File: src/rtl/remote_pkg.sv
// Shared definitions for the remote link: timing defaults, frame layout,
// serialiser states and small helpers used by both link ends.
package remote_pkg;

  localparam int DEFAULT_HALF_BIT    = 20000;
  localparam int DEFAULT_SYNC_HALVES = 4;

  localparam int FRAME_BITS  = 16;
  localparam int FRAME_HALVES = 2 * FRAME_BITS;

  localparam int BTN_MSB    = 15;
  localparam int BTN_LSB    = 12;
  localparam int KNOB_MSB   = 11;
  localparam int KNOB_LSB   = 4;
  localparam int PARITY_BIT = 0;

  typedef enum logic [1:0] {
    SYNC,
    DATA,
    TAIL
  } state_t;

  // Quadrature phase pair {A,B} to its position in the 00,01,11,10 cycle.
  function automatic logic [1:0] gray_to_bin(input logic [1:0] g);
    return {g[1], g[1] ^ g[0]};
  endfunction

  // Assemble the frame word; the parity bit makes the XOR of all bits 1.
  function automatic logic [FRAME_BITS-1:0] build_frame(input logic [3:0] buttons,
                                                        input logic [7:0] position);
    logic [FRAME_BITS-1:0] f;
    f                    = '0;
    f[BTN_MSB:BTN_LSB]   = buttons;
    f[KNOB_MSB:KNOB_LSB] = position;
    f[PARITY_BIT]        = ~^f;
    return f;
  endfunction

endpackage

File: src/rtl/remote_encoder_if.sv
// Remote-side signals: raw user inputs in, serial line and frame flag out.
interface remote_encoder_if;
  logic [3:0] Buttons;
  logic       KnobA;
  logic       KnobB;
  logic       Output;
  logic       Sending;

  modport master (
    input  Buttons,
    input  KnobA,
    input  KnobB,
    output Output,
    output Sending
  );

  modport slave (
    output Buttons,
    output KnobA,
    output KnobB,
    input  Output,
    input  Sending
  );
endinterface

File: src/rtl/quadrature_counter.sv
// Input synchroniser, quadrature step decode and 8-bit rotary position.
module quadrature_counter
  import remote_pkg::*;
(
  input  logic       Clk,
  input  logic       nReset,
  input  logic [3:0] buttons_in,
  input  logic       knob_a,
  input  logic       knob_b,
  output logic [3:0] buttons,
  output logic [7:0] position
);

  logic [5:0] sync1;
  logic [5:0] sync2;
  logic [1:0] prev_ab;
  logic [1:0] cur_ab;
  logic [1:0] cur_bin;
  logic [1:0] prev_bin;
  logic       step_up;
  logic       step_down;

  // Two-stage synchroniser for all asynchronous inputs.
  always_ff @(posedge Clk) begin
    // NOTE: sequential state uses non-blocking assignments so every flop
    // samples the pre-edge values regardless of statement order.
    if (!nReset) begin
      sync1 <= '0;
      sync2 <= '0;
    end else begin
      sync1 <= {buttons_in, knob_a, knob_b};
      sync2 <= sync1;
    end
  end

  assign buttons = sync2[5:2];
  assign cur_ab  = sync2[1:0];

  // A single-phase change one place forward or back in the Gray cycle is a
  // step; a two-phase jump lands two places away and matches neither.
  always_comb begin
    cur_bin   = gray_to_bin(cur_ab);
    prev_bin  = gray_to_bin(prev_ab);
    step_up   = (cur_bin == prev_bin + 2'd1);
    step_down = (prev_bin == cur_bin + 2'd1);
  end

  // Previous phase pair and the wrapping position counter.
  always_ff @(posedge Clk) begin
    if (!nReset) begin
      prev_ab  <= '0;
      position <= '0;
    end else begin
      prev_ab <= cur_ab;
      if (step_up) begin
        position <= position + 8'd1;
      end else if (step_down) begin
        position <= position - 8'd1;
      end
    end
  end

endmodule

File: src/rtl/remote_encoder.sv
// Remote transmitter: frame snapshot with odd parity and a differential-biphase
// serialiser framed by a low sync gap and a hold tail.
module remote_encoder
  import remote_pkg::*;
#(
  parameter int HALF_BIT    = DEFAULT_HALF_BIT,
  parameter int SYNC_HALVES = DEFAULT_SYNC_HALVES
) (
  input  logic             Clk,
  input  logic             nReset,
  remote_encoder_if.master link
);

  localparam int CW = (HALF_BIT > 1) ? $clog2(HALF_BIT) : 1;
  localparam logic [CW-1:0] CNT_LAST  = CW'(HALF_BIT - 1);
  localparam logic [4:0]    SYNC_LAST = 5'(SYNC_HALVES - 1);
  localparam logic [4:0]    HALF_LAST = 5'(FRAME_HALVES - 1);

  logic [3:0]            buttons;
  logic [7:0]            position;
  logic [FRAME_BITS-1:0] frame_word;

  state_t                state_q,   state_d;
  logic [CW-1:0]         cnt_q,     cnt_d;
  logic [4:0]            idx_q,     idx_d;
  logic                  out_q,     out_d;
  logic                  sending_q, sending_d;
  logic [FRAME_BITS-1:0] f_q,       f_d;

  logic                  half_end;
  logic [4:0]            next_half;

  quadrature_counter u_quad (
    .Clk        (Clk),
    .nReset     (nReset),
    .buttons_in (link.Buttons),
    .knob_a     (link.KnobA),
    .knob_b     (link.KnobB),
    .buttons    (buttons),
    .position   (position)
  );

  assign frame_word = build_frame(buttons, position);
  assign half_end   = (cnt_q == CNT_LAST);
  assign next_half  = idx_q + 5'd1;

  // Serialiser next-state: half-bit timing, line edges and snapshot load.
  always_comb begin
    // NOTE: every output of this block gets a default first, so no path can
    // leave a signal unassigned and infer a latch.
    state_d   = state_q;
    cnt_d     = half_end ? '0 : cnt_q + CW'(1);
    idx_d     = idx_q;
    out_d     = out_q;
    sending_d = sending_q;
    f_d       = f_q;

    case (state_q)
      SYNC: begin
        out_d = 1'b0;
        if (half_end) begin
          if (idx_q == SYNC_LAST) begin
            // Line is low here, so the leading boundary edge always rises.
            state_d   = DATA;
            idx_d     = '0;
            f_d       = frame_word;
            out_d     = 1'b1;
            sending_d = 1'b1;
          end else begin
            idx_d = next_half;
          end
        end
      end

      DATA: begin
        if (half_end) begin
          if (idx_q == HALF_LAST) begin
            state_d   = TAIL;
            idx_d     = '0;
            out_d     = ~out_q;
            sending_d = 1'b0;
          end else begin
            idx_d = next_half;
            // Even halves start a bit; odd halves are mid-bit for bit
            // 15 - next_half[4:1], which is its bitwise complement.
            if (!next_half[0] || f_q[~next_half[4:1]]) begin
              out_d = ~out_q;
            end
          end
        end
      end

      TAIL: begin
        if (half_end) begin
          if (idx_q == SYNC_LAST) begin
            state_d = SYNC;
            idx_d   = '0;
            out_d   = 1'b0;
          end else begin
            idx_d = next_half;
          end
        end
      end

      default: begin
        state_d   = SYNC;
        cnt_d     = '0;
        idx_d     = '0;
        out_d     = 1'b0;
        sending_d = 1'b0;
      end
    endcase
  end

  // Serialiser registers; reset abandons any frame in progress.
  always_ff @(posedge Clk) begin
    if (!nReset) begin
      state_q   <= SYNC;
      cnt_q     <= '0;
      idx_q     <= '0;
      out_q     <= 1'b0;
      sending_q <= 1'b0;
      f_q       <= '0;
    end else begin
      state_q   <= state_d;
      cnt_q     <= cnt_d;
      idx_q     <= idx_d;
      out_q     <= out_d;
      sending_q <= sending_d;
      f_q       <= f_d;
    end
  end

  assign link.Output  = out_q;
  assign link.Sending = sending_q;

endmodule

File: src/flat_wrapper.sv
// flat-port wrapper written by rule: the top's interface ports become plain ports
module remote_encoder_flat import remote_pkg::*;
#(
  parameter int HALF_BIT    = DEFAULT_HALF_BIT,
  parameter int SYNC_HALVES = DEFAULT_SYNC_HALVES
)
  (Clk, nReset, link_Buttons, link_KnobA, link_KnobB, link_Output, link_Sending);
  remote_encoder_if link_i ();
  input  logic Clk;
  input  logic nReset;
  input wire logic [$bits(link_i.Buttons)-1:0] link_Buttons;
  input wire logic [$bits(link_i.KnobA)-1:0] link_KnobA;
  input wire logic [$bits(link_i.KnobB)-1:0] link_KnobB;
  output wire logic [$bits(link_i.Output)-1:0] link_Output;
  output wire logic [$bits(link_i.Sending)-1:0] link_Sending;
  assign link_i.Buttons = link_Buttons;
  assign link_i.KnobA = link_KnobA;
  assign link_i.KnobB = link_KnobB;
  assign link_Output = link_i.Output;
  assign link_Sending = link_i.Sending;
  remote_encoder #(.HALF_BIT(HALF_BIT), .SYNC_HALVES(SYNC_HALVES)) u_core (.Clk(Clk), .nReset(nReset), .link(link_i));
endmodule
File: config.mk
export PLATFORM = asap7
export DESIGN_NAME = remote_encoder_flat
export DESIGN_NICKNAME = d
export VERILOG_FILES = /design/src/rtl/remote_pkg.sv /design/src/rtl/remote_encoder_if.sv /design/src/rtl/quadrature_counter.sv /design/src/rtl/remote_encoder.sv /design/src/flat_wrapper.sv
export SDC_FILE = /design/constraint.sdc
export NUM_CORES = 1
export LEC_CHECK = 0
export ABC_AREA = 1
export BUFFER_PORTS_ARGS = -buffer_cell BUFx4_ASAP7_75t_R
export CAP_MARGIN = 20
export CORE_MARGIN = 1.2
export CORE_UTILIZATION = 50
export CORNER = TC
export CTS_BUF_LIST = BUFx16f_ASAP7_75t_R
export DETAILED_ROUTE_END_ITERATION = 16
export PLACE_DENSITY = 0.66
export SLEW_MARGIN = 15
export SYNTH_ARGS = -nofsm -noshare
export SYNTH_HDL_FRONTEND = slang
export SYNTH_SLANG_ARGS = --single-unit
File: constraint.sdc
# times in ps, capacitances in fF
create_clock -name Clk -period 376 [get_ports Clk]
set_input_delay 75.2 -clock Clk [delete_from_list [all_inputs] [get_ports Clk]]
set_output_delay 75.2 -clock Clk [all_outputs]
set_load 0.5 [all_outputs]
==> load_flow_metrics.sql, run 1 <==
INSERT INTO impl_metrics (metric_group, metric, value, unit) VALUES
('place', 'gp_routability_congestion', '0.530', ''),
('routing', 'wl_per_cell', '1.58', 'um'),
('power_and_ir_drop', 'power.density', '11500', 'nW/um^2'),
('sta', 'relSlewSlack', '76.1', '%'),
('power_and_ir_drop', 'internal_power', '0.459', 'mW'),
('routing', 'sum_of_routed_wire_segments_on_m2', '284', 'um'),
('routing', 'firstDrtPassIters', '3', ''),
('power_and_ir_drop', 'pwr-share-seq', '34.2', '%'),
('clocking', 'cts-hold-fix-buffers', '0', ''),
('run_status', 'status', 'finished, final reports clean', ''),
('sta', 'skew', '4.05', 'ps'),
('routing', 'detailroute.wirelength.m4', '33', 'um'),
('power_and_ir_drop', 'logic_gate_share_of_total_power', '17.7', '%'),
('power_and_ir_drop', 'pwr_total', '0.605', 'mW'),
('worst_setup_path', 'timing_worst_setup_path_type', 'reg2reg', ''),
('sta', 'hold_viol', '0', ''),
('run', 'maxCapViolCount', '0', ''),
('layout', 'layout_common_cells', '59 x DFFHQNx1_ASAP7_75t_R, 39 x INVx1_ASAP7_75t_R, 35 x NOR2x1_ASAP7_75t_R, 27 x XOR2x2_ASAP7_75t_R, 27 x AOI21x1_ASAP7_75t_R', ''),
('logic_synthesis', 'yosys.cell_types.count', '31', ''),
('worst_setup_path', 'path_max_fanout', '6', ''),
('logic_synthesis', 'mappedNetlistArea', '46.3', 'sq um'),
('clocking', 'cts-buffers-inserted', '9', ''),
('sta', 'maxSlewViolCount', '0', ''),
('logic_synthesis', 'syn-instance-count', '345', ''),
('layout', 'diode_insertion_count_for_antenna_repair', '0', ''),
('worst_setup_path', 'timing.critical_path.slowest_cell_delay', '60', 'ps'),
('worst_setup_path', 'cp-end-kind', 'register', ''),
('power_and_ir_drop', 'p_clk_share', '48.1', '%'),
('clocking', 'maximum_count_of_clock_buffers_along_a_single_path', '2', ''),
('global_routing', 'first_pass_grt_wire_length', '1170', 'um'),
('layout', 'drive_gt1_share', '28.8', '%'),
('routing', 'drt-initial-drc-count', '60', ''),
('routing', 'drt.antenna.violating_nets', '0', ''),
('routing', 'vias', '2651', ''),
('clocking', 'clk_transition_reported_paths', '11', 'ps'),
('worst_setup_path', 'worst_setup_path_startpoint', 'u_core.cnt_q[0]', ''),
('worst_setup_path', 'timing.critical_path.slowest_stage_cell', 'DFFHQNx1_ASAP7_75t_R', ''),
('clocking', 'tritoncts', 'built', ''),
('hold_path', 'hold_depth', '1', ''),
('logic_synthesis', 'nets_in_the_synthesized_netlist', '354', ''),
('routing', 'totalWireLength', '687', 'um'),
('worst_setup_path', 'setup.reg_to_reg.worst_slack', '65', 'ps'),
('floorplan', 'initial_cell_density_of_the_core', '51.3', '%'),
('global_routing', 'grt_max_degree', '24', ''),
('global_routing', 'globalRoute.totalOverflow', '0', ''),
('logic_synthesis', 'synth_sequential_area_ratio', '37.1', '%'),
('layout', 'fillerInstances', '465', ''),
('floorplan', 'die_outline_width', '12.0', 'um'),
('logic_synthesis', 'syn_area_cell', '0.134', 'sq um'),
('hold_path', 'hold_path.class', 'reg2reg', ''),
('global_routing', 'grt_pass1_vias', '2611', ''),
('floorplan', 'boundaryPins', '10', ''),
('floorplan', 'die_area', '145', 'sq um'),
('worst_setup_path', 'setup.worst_path.start_class', 'register', ''),
('worst_setup_path', 'cp_top_family', 'simple AND/OR/NAND/NOR gates', ''),
('worst_setup_path', 'crit_end', 'u_core.cnt_q[14]', ''),
('clocking', 'cts_setup_buffers', '0', ''),
('place', 'buffer_ports.inserted', '9', ''),
('floorplan', 'die_h', '12.0', 'um'),
('sta', 'fin_tns_setup', '0', 'ps'),
('clocking', 'clock_sink_count', '59', ''),
('sta', 'tightest_slew', '76.6', 'ps'),
('worst_setup_path', 'critPathArrivalTime', '341', 'ps'),
('floorplan', 'num_rows', '35', ''),
('sta', 'setup_viol', '0', ''),
('routing', 'drt_drc_violations_left', '0', ''),
('layout', 'post_layout_nets', '369', ''),
('clocking', 'clock_tree.root_cell', 'BUFx16f_ASAP7_75t_R', ''),
('clocking', 'ctsResizeCount', '0', ''),
('clocking', 'clock_latency', '47', 'ps'),
('power_and_ir_drop', 'power.switching', '0.147', 'mW');
synthesized netlist by cell type:
| cell type | instances | share of area [%] |
|---|---|---|
| DFFHQNx1_ASAP7_75t_R | 59 | 37 |
| INVx1_ASAP7_75t_R | 39 | 3.7 |
| NOR2x1_ASAP7_75t_R | 35 | 6.6 |
| AOI21x1_ASAP7_75t_R | 27 | 6.8 |
| XOR2x2_ASAP7_75t_R | 27 | 9.3 |
| AO21x1_ASAP7_75t_R | 23 | 4.3 |
| NAND2x1_ASAP7_75t_R | 21 | 4.0 |
| OA21x2_ASAP7_75t_R | 20 | 4.4 |
| OAI21x1_ASAP7_75t_R | 17 | 4.3 |
| AND3x1_ASAP7_75t_R | 14 | 2.6 |
| AND2x2_ASAP7_75t_R | 12 | 2.3 |
| NAND3x1_ASAP7_75t_R | 7 | 2.4 |
| OR3x1_ASAP7_75t_R | 6 | 1.1 |
| BUFx2_ASAP7_75t_R | 5 | 0.79 |
| XNOR2x2_ASAP7_75t_R | 5 | 1.7 |
| NOR2x2_ASAP7_75t_R | 4 | 1.3 |
| BUFx6f_ASAP7_75t_R | 3 | 0.94 |
| NOR3x1_ASAP7_75t_R | 3 | 1.0 |
| OR4x1_ASAP7_75t_R | 3 | 0.66 |
| INVx4_ASAP7_75t_R | 2 | 0.38 |
| NAND2x2_ASAP7_75t_R | 2 | 0.63 |
| XOR2x1_ASAP7_75t_R | 2 | 0.76 |
| AND3x2_ASAP7_75t_R | 1 | 0.22 |
| AND4x1_ASAP7_75t_R | 1 | 0.22 |
| FAx1_ASAP7_75t_R | 1 | 0.44 |
| INVx2_ASAP7_75t_R | 1 | 0.13 |
| NAND3x2_ASAP7_75t_R | 1 | 0.63 |
| OA211x2_ASAP7_75t_R | 1 | 0.25 |
| OAI22x1_ASAP7_75t_R | 1 | 0.31 |
| OR2x2_ASAP7_75t_R | 1 | 0.19 |
| XNOR2x1_ASAP7_75t_R | 1 | 0.38 |
per-layer routing:
layer / up-vias / GRT usage (%) / share of wire, %
M6: 0 / 0 / 0
M1: 1140 / - / -
M2: 1452 / 12.5 / 41
M7: - / 0 / 0
M5: 0 / 1.34 / 1.0
M4: 7 / 2.54 / 4.8
M3: 52 / 13.1 / 53
cells by family (layout without fill, tap and decap cells):
| kind of cell | count (synthesis) | after routing | synth area share (%) |
|---|---|---|---|
| xor gates and xnor gates | 35 | 35 | 12.2 |
| DFF | 59 | 59 | 37.1 |
| AOI/OAI and AO/OA | 89 | 89 | 20.4 |
| buffers and inverters | 50 | 70 | 5.92 |
| and+or+nand+nor | 111 | 111 | 23.9 |
| adders and majority gates | 1 | 1 | 0.441 |
flip-flops by register name, summed over array words and instances, names as in the netlist:
| name | count |
|---|---|
| u_core.state_q | 2 |
| u_core.link.Sending | 1 |
| u_core.u_quad.prev_ab | 2 |
| u_core.idx_q | 5 |
| u_core.link.Output | 1 |
| u_core.u_quad.sync2 | 6 |
| u_core.u_quad.position | 8 |
| u_core.cnt_q | 15 |
| u_core.f_q | 13 |
| u_core.u_quad.sync1 | 6 |
final cells by class:
type | instances | area [sq um] | share of cell area (%)
Multi-Input combinational cell | 236 | 26.4 | 50.2
Sequential cell | 59 | 17.2 | 32.7
Clock buffer | 11 | 3.53 | 6.71
Tap cell | 70 | 2.04 | 3.88
Inverter | 42 | 1.94 | 3.69
Timing Repair Buffer | 12 | 1.18 | 2.25
Clock inverter | 5 | 0.292 | 0.555
worst min path at each step:
| stage | to | slack (ps) |
|---|---|---|
| 2_1_floorplan | u_core.u_quad.sync2[0] | 49 |
| 3_3_place_gp | u_core.u_quad.sync2[2] | 49 |
| 3_5_place_dp | u_core.u_quad.sync2[3] | 49 |
| 4_1_cts | u_core.u_quad.sync2[2] | 48 |
| 5_1_grt | u_core.u_quad.sync2[2] | 50 |
| 6_report | u_core.u_quad.sync2[2] | 47 |
metrics by stage:
step | cells | hold slack, ps | cell area (sq um) | setup WS [ps] | util [%]
after floorplan | 345 | 48.9 | 46.3 | 87.1 | -
after global placement | 419 | 49.2 | 48.7 | 68.8 | 54.0
after detailed placement | 419 | 49.5 | 48.7 | 63.0 | 54.0
after CTS | 435 | 47.5 | 52.6 | 65.6 | 58.2
after global routing | 435 | 49.6 | 52.6 | 53.3 | 58.2
final | 435 | 47.4 | 52.6 | 65.2 | 58.2
power by group through the flow:
| stage | clock network, mW | logic (mW) | registers (mW) |
|---|---|---|---|
| floorplan | 0 | 0.0987 | 0.209 |
| global placement | 0 | 0.107 | 0.211 |
| detailed placement | 0 | 0.107 | 0.211 |
| CTS | 0.294 | 0.108 | 0.207 |
| global route | 0.301 | 0.111 | 0.207 |
| finish | 0.291 | 0.107 | 0.207 |
No activity file was read; power rests on OpenSTA's default activity.
==> inputs of run 2 (changes only) <==
--- a/config.mk
+++ b/config.mk
@@ -5,7 +5,7 @@
 export SDC_FILE = /design/constraint.sdc
 export NUM_CORES = 1
 export LEC_CHECK = 0
-export ABC_AREA = 1
+export ABC_AREA = 0
 export BUFFER_PORTS_ARGS = -buffer_cell BUFx4_ASAP7_75t_R
 export CAP_MARGIN = 20
 export CORE_MARGIN = 1.2
@@ -13,7 +13,7 @@
 export CORNER = TC
 export CTS_BUF_LIST = BUFx16f_ASAP7_75t_R
 export DETAILED_ROUTE_END_ITERATION = 16
-export PLACE_DENSITY = 0.66
+export PLACE_DENSITY = 0.67
 export SLEW_MARGIN = 15
 export SYNTH_ARGS = -nofsm -noshare
 export SYNTH_HDL_FRONTEND = slang
==> constraint.sdc (replaced) <==
# times in ps, capacitances in fF
create_clock -name Clk -period 290 [get_ports Clk]
set_input_delay 58 -clock Clk [delete_from_list [all_inputs] [get_ports Clk]]
set_output_delay 58 -clock Clk [all_outputs]
set_load 0.5 [all_outputs]
==> load_flow_metrics.sql, run 2 <==
INSERT INTO impl_metrics (metric_group, metric, value, unit) VALUES
('layout', 'post_layout_nets', '392', ''),
('place', 'gp_routability_congestion', '0.562', ''),
('layout', 'multi_input_gate_area', '23.2', 'sq um'),
('floorplan', 'die_outline_width', '11.7', 'um'),
('routing', 'highest_layer', 'M5', ''),
('sta', 'hold_slack', '38.7', 'ps'),
('sta', 'setup_viol', '3', ''),
('clocking', 'clk_transition_reported_paths', '11', 'ps'),
('logic_synthesis', 'postSynth.asyncResetShare', '0', '%'),
('layout', 'design_area', '53.1', 'sq um'),
('worst_setup_path', 'timing_worst_setup_path_type', 'reg2reg', ''),
('place', 'dpl.cell_count', '432', ''),
('sta', 'post-route-worst-setup-slack', '-25.1', 'ps'),
('layout', 'number_of_flip_flops_in_the_largest_register', '15', ''),
('worst_setup_path', 'path_max_fanout', '4', ''),
('worst_setup_path', 'setup.worst_path.start_class', 'register', ''),
('layout', 'most_common_cell_after_layout_fill_and_taps_aside', 'DFFHQNx1_ASAP7_75t_R', ''),
('sta', 'skew', '4.10', 'ps'),
('layout', 'seq_area', '17.2', 'sq um'),
('clocking', 'clock_sink_count', '59', ''),
('run_status', 'status', 'complete, but fails checks', ''),
('routing', 'drt.antenna.violating_nets', '0', ''),
('routing', 'm3_length', '341', 'um'),
('sta', 'min_period', '315', 'ps'),
('worst_setup_path', 'required', '322', 'ps'),
('logic_synthesis', 'cell_with_the_most_instances_after_synthesis', 'DFFHQNx1_ASAP7_75t_R', ''),
('sta', 'hold_viol', '0', ''),
('routing', 'firstDrtPassIters', '2', ''),
('clocking', 'clock_tree.root_cell', 'BUFx16f_ASAP7_75t_R', ''),
('layout', 'biggestRegsByFlops', 'u_core.cnt_q (15), u_core.f_q (13), u_core.u_quad.position (8)', ''),
('routing', 'totalWireLength', '699', 'um'),
('clocking', 'tritoncts', 'built', ''),
('place', 'buffer_ports.inserted', '9', ''),
('clocking', 'clock_tree.htree_level_count', '3', ''),
('global_routing', 'grt_pass1_vias', '2670', ''),
('power_and_ir_drop', 'power.density', '14100', 'nW/um^2'),
('logic_synthesis', 'ys_top_cells_by_count', '59 x DFFHQNx1_ASAP7_75t_R, 33 x INVx1_ASAP7_75t_R, 32 x NAND2x1_ASAP7_75t_R', ''),
('layout', 'fillerInstances', '425', ''),
('place', 'hpwl', '504', 'um'),
('routing', 'detailroute.wirelength.m4', '38', 'um'),
('hold_path', 'hold_path.class', 'in2reg', ''),
('floorplan', 'die_h', '11.7', 'um'),
('layout', 'layout_common_cells', '58 x DFFHQNx1_ASAP7_75t_R, 45 x BUFx3_ASAP7_75t_R, 33 x INVx1_ASAP7_75t_R, 32 x NAND2x1_ASAP7_75t_R', ''),
('global_routing', 'globalRoute.totalOverflow', '0', ''),
('clocking', 'cts-buffers-inserted', '9', ''),
('sta', 'grt_setup_unrepaired', 'true', ''),
('logic_synthesis', 'synth.largest_area_cell', 'DFFHQNx1_ASAP7_75t_R', ''),
('layout', 'drive_gt1_share', '42.3', '%'),
('logic_synthesis', 'synth_seq_cells', '59', ''),
('sta', 'maxSlewViolCount', '0', ''),
('hold_path', 'hold_start', 'link_KnobA', ''),
('place', 'post_dp_cell_area', '48.6', 'sq um'),
('worst_setup_path', 'worst_setup_path_startpoint', 'u_core.cnt_q[0]', ''),
('logic_synthesis', 'mappedNetlistArea', '43.1', 'sq um'),
('clocking', 'cts-hold-fix-buffers', '0', ''),
('logic_synthesis', 'synth_sequential_area_ratio', '40.0', '%'),
('worst_setup_path', 'critPathArrivalTime', '347', 'ps'),
('logic_synthesis', 'synthesis.yosys.warnings', '1', ''),
('run_status', 'violations', 'negative setup slack', ''),
('logic_synthesis', 'syn-instance-count', '331', ''),
('logic_synthesis', 'dominantRegCellSynth', 'DFFHQNx1_ASAP7_75t_R', ''),
('place', 'detailedPlace.worstSlack', '-27.8', 'ps'),
('routing', 'sum_of_routed_wire_segments_on_m2', '307', 'um'),
('run', 'maxCapViolCount', '0', ''),
('sta', 'relSlewSlack', '77.4', '%'),
('logic_synthesis', 'nets_in_the_synthesized_netlist', '340', ''),
('routing', 'drt-initial-drc-count', '83', ''),
('logic_synthesis', 'synth_area_leaders', 'DFFHQNx1_ASAP7_75t_R 40%, XNOR2x2_ASAP7_75t_R 8.2%, NAND2x1_ASAP7_75t_R 6.5%', ''),
('layout', 'final_util', '64.6', '%'),
('routing', 'detail_route.vias_per_cell', '6.38', ''),
('layout', 'diode_insertion_count_for_antenna_repair', '0', ''),
('routing', 'wl_per_cell', '1.54', 'um'),
('global_routing', 'grt_max_degree', '32', ''),
('worst_setup_path', 'regToRegStartpoint', 'u_core.cnt_q[0]', ''),
('sta', 'finalCritPeriodShare', '109', '%'),
('clocking', 'maximum_count_of_clock_buffers_along_a_single_path', '2', ''),
('power_and_ir_drop', 'ir_drop', '4780', 'uV'),
('routing', 'drt_drc_violations_left', '0', ''),
('power_and_ir_drop', 'pwr_total', '0.747', 'mW'),
('routing', 'vias', '2897', ''),
('floorplan', 'initial_cell_density_of_the_core', '52.3', '%'),
('logic_synthesis', 'yosys.cell_types.count', '28', ''),
('layout', 'syn_to_final_growth', '23.4', '%'),
('sta', 'max_freq', '3170', 'MHz'),
('floorplan', 'fp.coreArea', '82.3', 'sq um'),
('layout', 'fin_cells', '454', ''),
('worst_setup_path', 'cp-end-kind', 'register', ''),
('floorplan', 'num_rows', '33', ''),
('layout', 'largest_register', 'u_core.cnt_q', ''),
('logic_synthesis', 'netlist.area_leader.share', '40.0', '%'),
('floorplan', 'die_area', '136', 'sq um'),
('clocking', 'clock_latency', '47', 'ps'),
('sta', 'tightest_slew', '72.4', 'ps'),
('global_routing', 'track_usage', '6.70', '%'),
('floorplan', 'boundaryPins', '10', ''),
('sta', 'fin_tns_setup', '-59.4', 'ps'),
('global_routing', 'first_pass_grt_wire_length', '1200', 'um'),
('logic_synthesis', 'syn_area_cell', '0.130', 'sq um'),
('power_and_ir_drop', 'cellLeakagePower', '56.4', 'nW');
[run 2: cell types whose count changed after synthesis, moves of 7 or more]
| cell | before | now |
|---|---|---|
| OA211x2_ASAP7_75t_R | 1 | 17 |
| OR5x1_ASAP7_75t_R | 0 | 7 |
| AND2x2_ASAP7_75t_R | 12 | 22 |
| OA21x2_ASAP7_75t_R | 20 | 13 |
| AOI21x1_ASAP7_75t_R | 27 | 0 |
| XNOR2x2_ASAP7_75t_R | 5 | 22 |
| NAND2x1_ASAP7_75t_R | 21 | 32 |
| OAI21x1_ASAP7_75t_R | 17 | 2 |
| OR2x2_ASAP7_75t_R | 1 | 9 |
| OR3x1_ASAP7_75t_R | 6 | 16 |
| BUFx2_ASAP7_75t_R | 5 | 16 |
| NOR2x1_ASAP7_75t_R | 35 | 18 |
| XOR2x2_ASAP7_75t_R | 27 | 4 |
[run 2: repair_timing]
action,4_1_cts,5_1_grt
endpoints found under the setup margin,3,18
pin swaps,7,8
setup buffers,0,6
endpoints found under the hold margin,0,0
resized for setup,0,4
[run 2: path summary, 6_finish.rpt]
| path | cells past startpoint | slack (ps) | to |
|---|---|---|---|
| setup / recovery | 7 | -25 | u_core.cnt_q[14] |
| setup reg to reg | 7 | -25 | u_core.cnt_q[14] |
| hold reg to reg | 1 | 46 | u_core.u_quad.sync2[0] |
| hold / removal | 2 | 39 | u_core.u_quad.sync1[1] |
[run 2: area by class of cell]
type,count,share of cell area [%]
tap,66,3.62
timing repair buffer,58,10.2
sequential,59,32.4
clock inverter,5,0.686
clock buffer,11,6.64
multi-input combinational,222,43.7
inverter,33,2.72
[run 2: kinds of logic after synthesis]
group / count (synthesis) / synth area share (%)
simple gates: 139 / 29.6
flops: 59 / 40.0
compound gates: 56 / 14.1
buf+inv: 50 / 6.26
xor+xnor: 26 / 9.69
fa+ha+maj: 1 / 0.474
[run 2: worst max-delay path, stage by stage (launching register included)]
cell	delay [ps]
DFFHQNx1_ASAP7_75t_R	52
OR5x1_ASAP7_75t_R	54
OR5x1_ASAP7_75t_R	44
OR3x1_ASAP7_75t_R	40
OR2x2_ASAP7_75t_R	31
OR3x1_ASAP7_75t_R	37
NAND2x1_ASAP7_75t_R	14
AND3x2_ASAP7_75t_R	28
[run 2: routing by layer]
| layer | track usage (%) | vias up |
|---|---|---|
| M1 | - | 1217 |
| M2 | 15.8 | 1576 |
| M3 | 12.7 | 87 |
| M4 | 2.12 | 17 |
| M5 | 1.94 | 0 |
| M6 | 0 | 0 |
| M7 | 0 | - |
[run 2: report_power, final]
| part | switching (mW) | internal, mW |
|---|---|---|
| logic | 0.0377 | 0.0610 |
| clock network | 0.121 | 0.265 |
| registers | 0.00721 | 0.255 |
==> inputs of run 3 (changes only) <==
--- a/config.mk
+++ b/config.mk
@@ -11,9 +11,9 @@
 export CORE_MARGIN = 1.2
 export CORE_UTILIZATION = 50
 export CORNER = TC
-export CTS_BUF_LIST = BUFx16f_ASAP7_75t_R
 export DETAILED_ROUTE_END_ITERATION = 16
 export PLACE_DENSITY = 0.67
+export RECOVER_POWER = 25
 export SLEW_MARGIN = 15
 export SYNTH_ARGS = -nofsm -noshare
 export SYNTH_HDL_FRONTEND = slang
==> constraint.sdc (replaced) <==
# times in ps, capacitances in fF
create_clock -name Clk -period 294 [get_ports Clk]
set_input_delay 58.8 -clock Clk [delete_from_list [all_inputs] [get_ports Clk]]
set_output_delay 58.8 -clock Clk [all_outputs]
set_load 0.5 [all_outputs]
==> load_flow_metrics.sql, run 3 (same netlist as run 2, synthesis figures left out) <==
INSERT INTO impl_metrics (metric_group, metric, value, unit) VALUES
('layout', 'drive_gt1_share', '42.1', '%'),
('hold_path', 'min_delay_worst_endpoint', 'u_core.u_quad.sync1[4]', ''),
('worst_setup_path', 'timing.critical_path.slowest_cell_delay', '59', 'ps'),
('sta', 'tightest_slew', '100', 'ps'),
('sta', 'grt_setup_unrepaired', 'true', ''),
('worst_setup_path', 'cp-end-kind', 'register', ''),
('hold_path', 'hold_start', 'link_Buttons[2]', ''),
('global_routing', 'grt_pass1_vias', '2610', ''),
('clocking', 'clock_latency', '64', 'ps'),
('global_routing', 'grt_max_degree', '32', ''),
('power_and_ir_drop', 'ir_drop', '2650', 'uV'),
('global_routing', 'first_pass_grt_wire_length', '1110', 'um'),
('clocking', 'clock_tree.htree_level_count', '3', ''),
('floorplan', 'die_h', '11.7', 'um'),
('power_and_ir_drop', 'power.density', '11100', 'nW/um^2'),
('worst_setup_path', 'timing_worst_setup_path_type', 'reg2reg', ''),
('power_and_ir_drop', 'internal_power', '0.426', 'mW'),
('worst_setup_path', 'regToRegStartpoint', 'u_core.cnt_q[4]', ''),
('routing', 'firstDrtPassIters', '4', ''),
('routing', 'detail_route.vias_per_cell', '6.36', ''),
('clocking', 'clk_transition_reported_paths', '38', 'ps'),
('place', 'dpl.cell_count', '429', ''),
('power_and_ir_drop', 'logic_gate_share_of_total_power', '16.8', '%'),
('sta', 'relSlewSlack', '68.8', '%'),
('layout', 'post_layout_nets', '389', ''),
('clocking', 'maximum_count_of_clock_buffers_along_a_single_path', '2', ''),
('routing', 'vias', '2870', ''),
('global_routing', 'grt-busiest-layer', 'M2', ''),
('sta', 'hold_viol', '0', ''),
('floorplan', 'fp.coreArea', '82.3', 'sq um'),
('sta', 'post-route-worst-setup-slack', '-16.8', 'ps'),
('place', 'detailedPlace.worstSlack', '-24.7', 'ps'),
('run', 'maxCapViolCount', '0', ''),
('clocking', 'clock_tree.root_cell', 'BUFx2_ASAP7_75t_R', ''),
('floorplan', 'boundaryPins', '10', ''),
('floorplan', 'die_area', '136', 'sq um'),
('layout', 'largest_register', 'u_core.cnt_q', ''),
('power_and_ir_drop', 'cellLeakagePower', '52.5', 'nW'),
('floorplan', 'num_rows', '33', ''),
('floorplan', 'initial_cell_density_of_the_core', '52.3', '%'),
('global_routing', 'groute.layer.m2.usage', '14.5', '%'),
('global_routing', 'globalRoutem4Util', '1.59', '%'),
('worst_setup_path', 'timing.critical_path.slowest_stage_cell', 'DFFHQNx1_ASAP7_75t_R', ''),
('routing', 'totalWireLength', '674', 'um'),
('worst_setup_path', 'critPathArrivalTime', '360', 'ps'),
('run_status', 'violations', 'negative setup slack', ''),
('routing', 'drt.antenna.violating_nets', '0', ''),
('clocking', 'tritoncts', 'built', ''),
('worst_setup_path', 'setup.worst_path.start_class', 'register', ''),
('global_routing', 'track_usage', '6.21', '%'),
('global_routing', 'grtUsagem3', '11.7', '%'),
('worst_setup_path', 'setup.reg_to_reg.worst_slack', '-17', 'ps'),
('power_and_ir_drop', 'pwr-share-seq', '44.4', '%'),
('run_status', 'status', 'complete, but fails checks', ''),
('layout', 'fin_cells', '451', ''),
('worst_setup_path', 'cp_top_family', 'simple AND/OR/NAND/NOR gates', ''),
('sta', 'hold_slack', '14.5', 'ps'),
('power_and_ir_drop', 'p_clk_share', '38.8', '%'),
('place', 'gp_routability_congestion', '0.558', ''),
('layout', 'final_util', '62.3', '%'),
('routing', 'drt-initial-drc-count', '58', ''),
('layout', 'number_of_flip_flops_in_the_largest_register', '15', ''),
('layout', 'syn_to_final_growth', '19.0', '%'),
('clocking', 'cts-hold-fix-buffers', '0', ''),
('worst_setup_path', 'worst-path-stages', '7', ''),
('hold_path', 'hold_path.class', 'in2reg', ''),
('sta', 'finalCritPeriodShare', '106', '%'),
('power_and_ir_drop', 'power.switching', '0.144', 'mW'),
('sta', 'maxSlewViolCount', '0', ''),
('layout', 'layout_common_cells', '58 x DFFHQNx1_ASAP7_75t_R, 39 x BUFx3_ASAP7_75t_R, 33 x INVx1_ASAP7_75t_R, 32 x NAND2x1_ASAP7_75t_R', ''),
('layout', 'biggestRegsByFlops', 'u_core.cnt_q (15), u_core.f_q (13), u_core.u_quad.position (8)', ''),
('worst_setup_path', 'worstRegToRegCells', '7', ''),
('worst_setup_path', 'critPathBufInv', '0', ''),
('worst_setup_path', 'path_max_fanout', '3', ''),
('sta', 'skew', '7.54', 'ps'),
('sta', 'setup_viol', '4', ''),
('clocking', 'cts-buffers-inserted', '9', ''),
('layout', 'diode_insertion_count_for_antenna_repair', '0', ''),
('global_routing', 'globalRoute.totalOverflow', '0', ''),
('worst_setup_path', 'regToRegEndpoint', 'u_core.cnt_q[14]', ''),
('worst_setup_path', 'cp_cell_sequence', 'OR5x1 -> OR5x1 -> OR3x1 -> OR2x2 -> OR3x1 -> NAND2x1 -> AND3x2', ''),
('place', 'hpwl', '483', 'um'),
('routing', 'drt_drc_violations_left', '0', ''),
('routing', 'wl_per_cell', '1.49', 'um'),
('power_and_ir_drop', 'power.switching_fraction', '25.3', '%'),
('sta', 'min_period', '311', 'ps'),
('clocking', 'clock_sink_count', '59', ''),
('place', 'buffer_ports.inserted', '9', ''),
('floorplan', 'die_outline_width', '11.7', 'um'),
('hold_path', 'hold_depth', '2', ''),
('worst_setup_path', 'required', '343', 'ps'),
('sta', 'max_freq', '3220', 'MHz'),
('layout', 'most_common_cell_after_layout_fill_and_taps_aside', 'DFFHQNx1_ASAP7_75t_R', '');
-- run 3: worst reg2reg max path, delay by kind of cell (launching register included) --
family        cells  stage delay [ps]
simple gates      7              239
flops             1               59
-- run 3: power groups by stage --
stage / Sequential (mW) / Clock, mW / Combinational (mW)
2_1_floorplan: 0.264 / 0 / 0.0816
4_1_cts: 0.253 / 0.223 / 0.0966
6_report: 0.253 / 0.221 / 0.0959
3_3_place_gp: 0.264 / 0 / 0.0955
3_5_place_dp: 0.264 / 0 / 0.0962
5_1_grt: 0.254 / 0.230 / 0.100
-- run 3: worst max-delay path by stage --
stage,start,to,slack (ps)
after floorplan,u_core.cnt_q[0],u_core.cnt_q[14],-55
after global placement,u_core.cnt_q[4],u_core.cnt_q[14],-20
after detailed placement,u_core.cnt_q[4],u_core.cnt_q[14],-25
after CTS,u_core.cnt_q[4],u_core.cnt_q[14],-16
after global routing,u_core.cnt_q[4],u_core.cnt_q[14],-25
final,u_core.cnt_q[4],u_core.cnt_q[14],-17
-- run 3: timing repair --
| item | CTS | global route |
|---|---|---|
| setup buffers | 1 | 4 |
| resized for setup | 0 | 5 |
| pin swaps | 6 | 7 |
| setup endpoints to repair | 3 | 18 |
| gates cloned | 0 | 1 |
| hold endpoints to repair | 0 | 0 |
-- run 3: layout make-up --
| type | count | area (sq um) |
|---|---|---|
| Inverter | 33 | 1.44 |
| Multi-Input combinational cell | 222 | 23.2 |
| Sequential cell | 59 | 17.2 |
| Tap cell | 66 | 1.92 |
| Timing Repair Buffer | 55 | 5.10 |
| Clock buffer | 12 | 1.74 |
| Clock inverter | 4 | 0.598 |
| Fill cell | 446 | 31.0 |
-- run 3: through the flow --
stage	TNS (ps)	area (sq um)	power, mW
final	-43.6	51.2	0.570
after global routing	-76.5	51.2	0.585
after CTS	-42.5	50.7	0.573
after detailed placement	-41.3	48.3	0.360
after global placement	-31.0	48.3	0.359
after floorplan	-157	43.2	0.346
-- run 3: metal layers --
| metal | vias up | wire [um] |
|---|---|---|
| M2 | 1534 | 295 |
| M1 | 1211 | - |
| M5 | 0 | 17 |
| M4 | 18 | 42 |
| M6 | 0 | 0 |
| M3 | 107 | 319 |
| M7 | - | 0 |
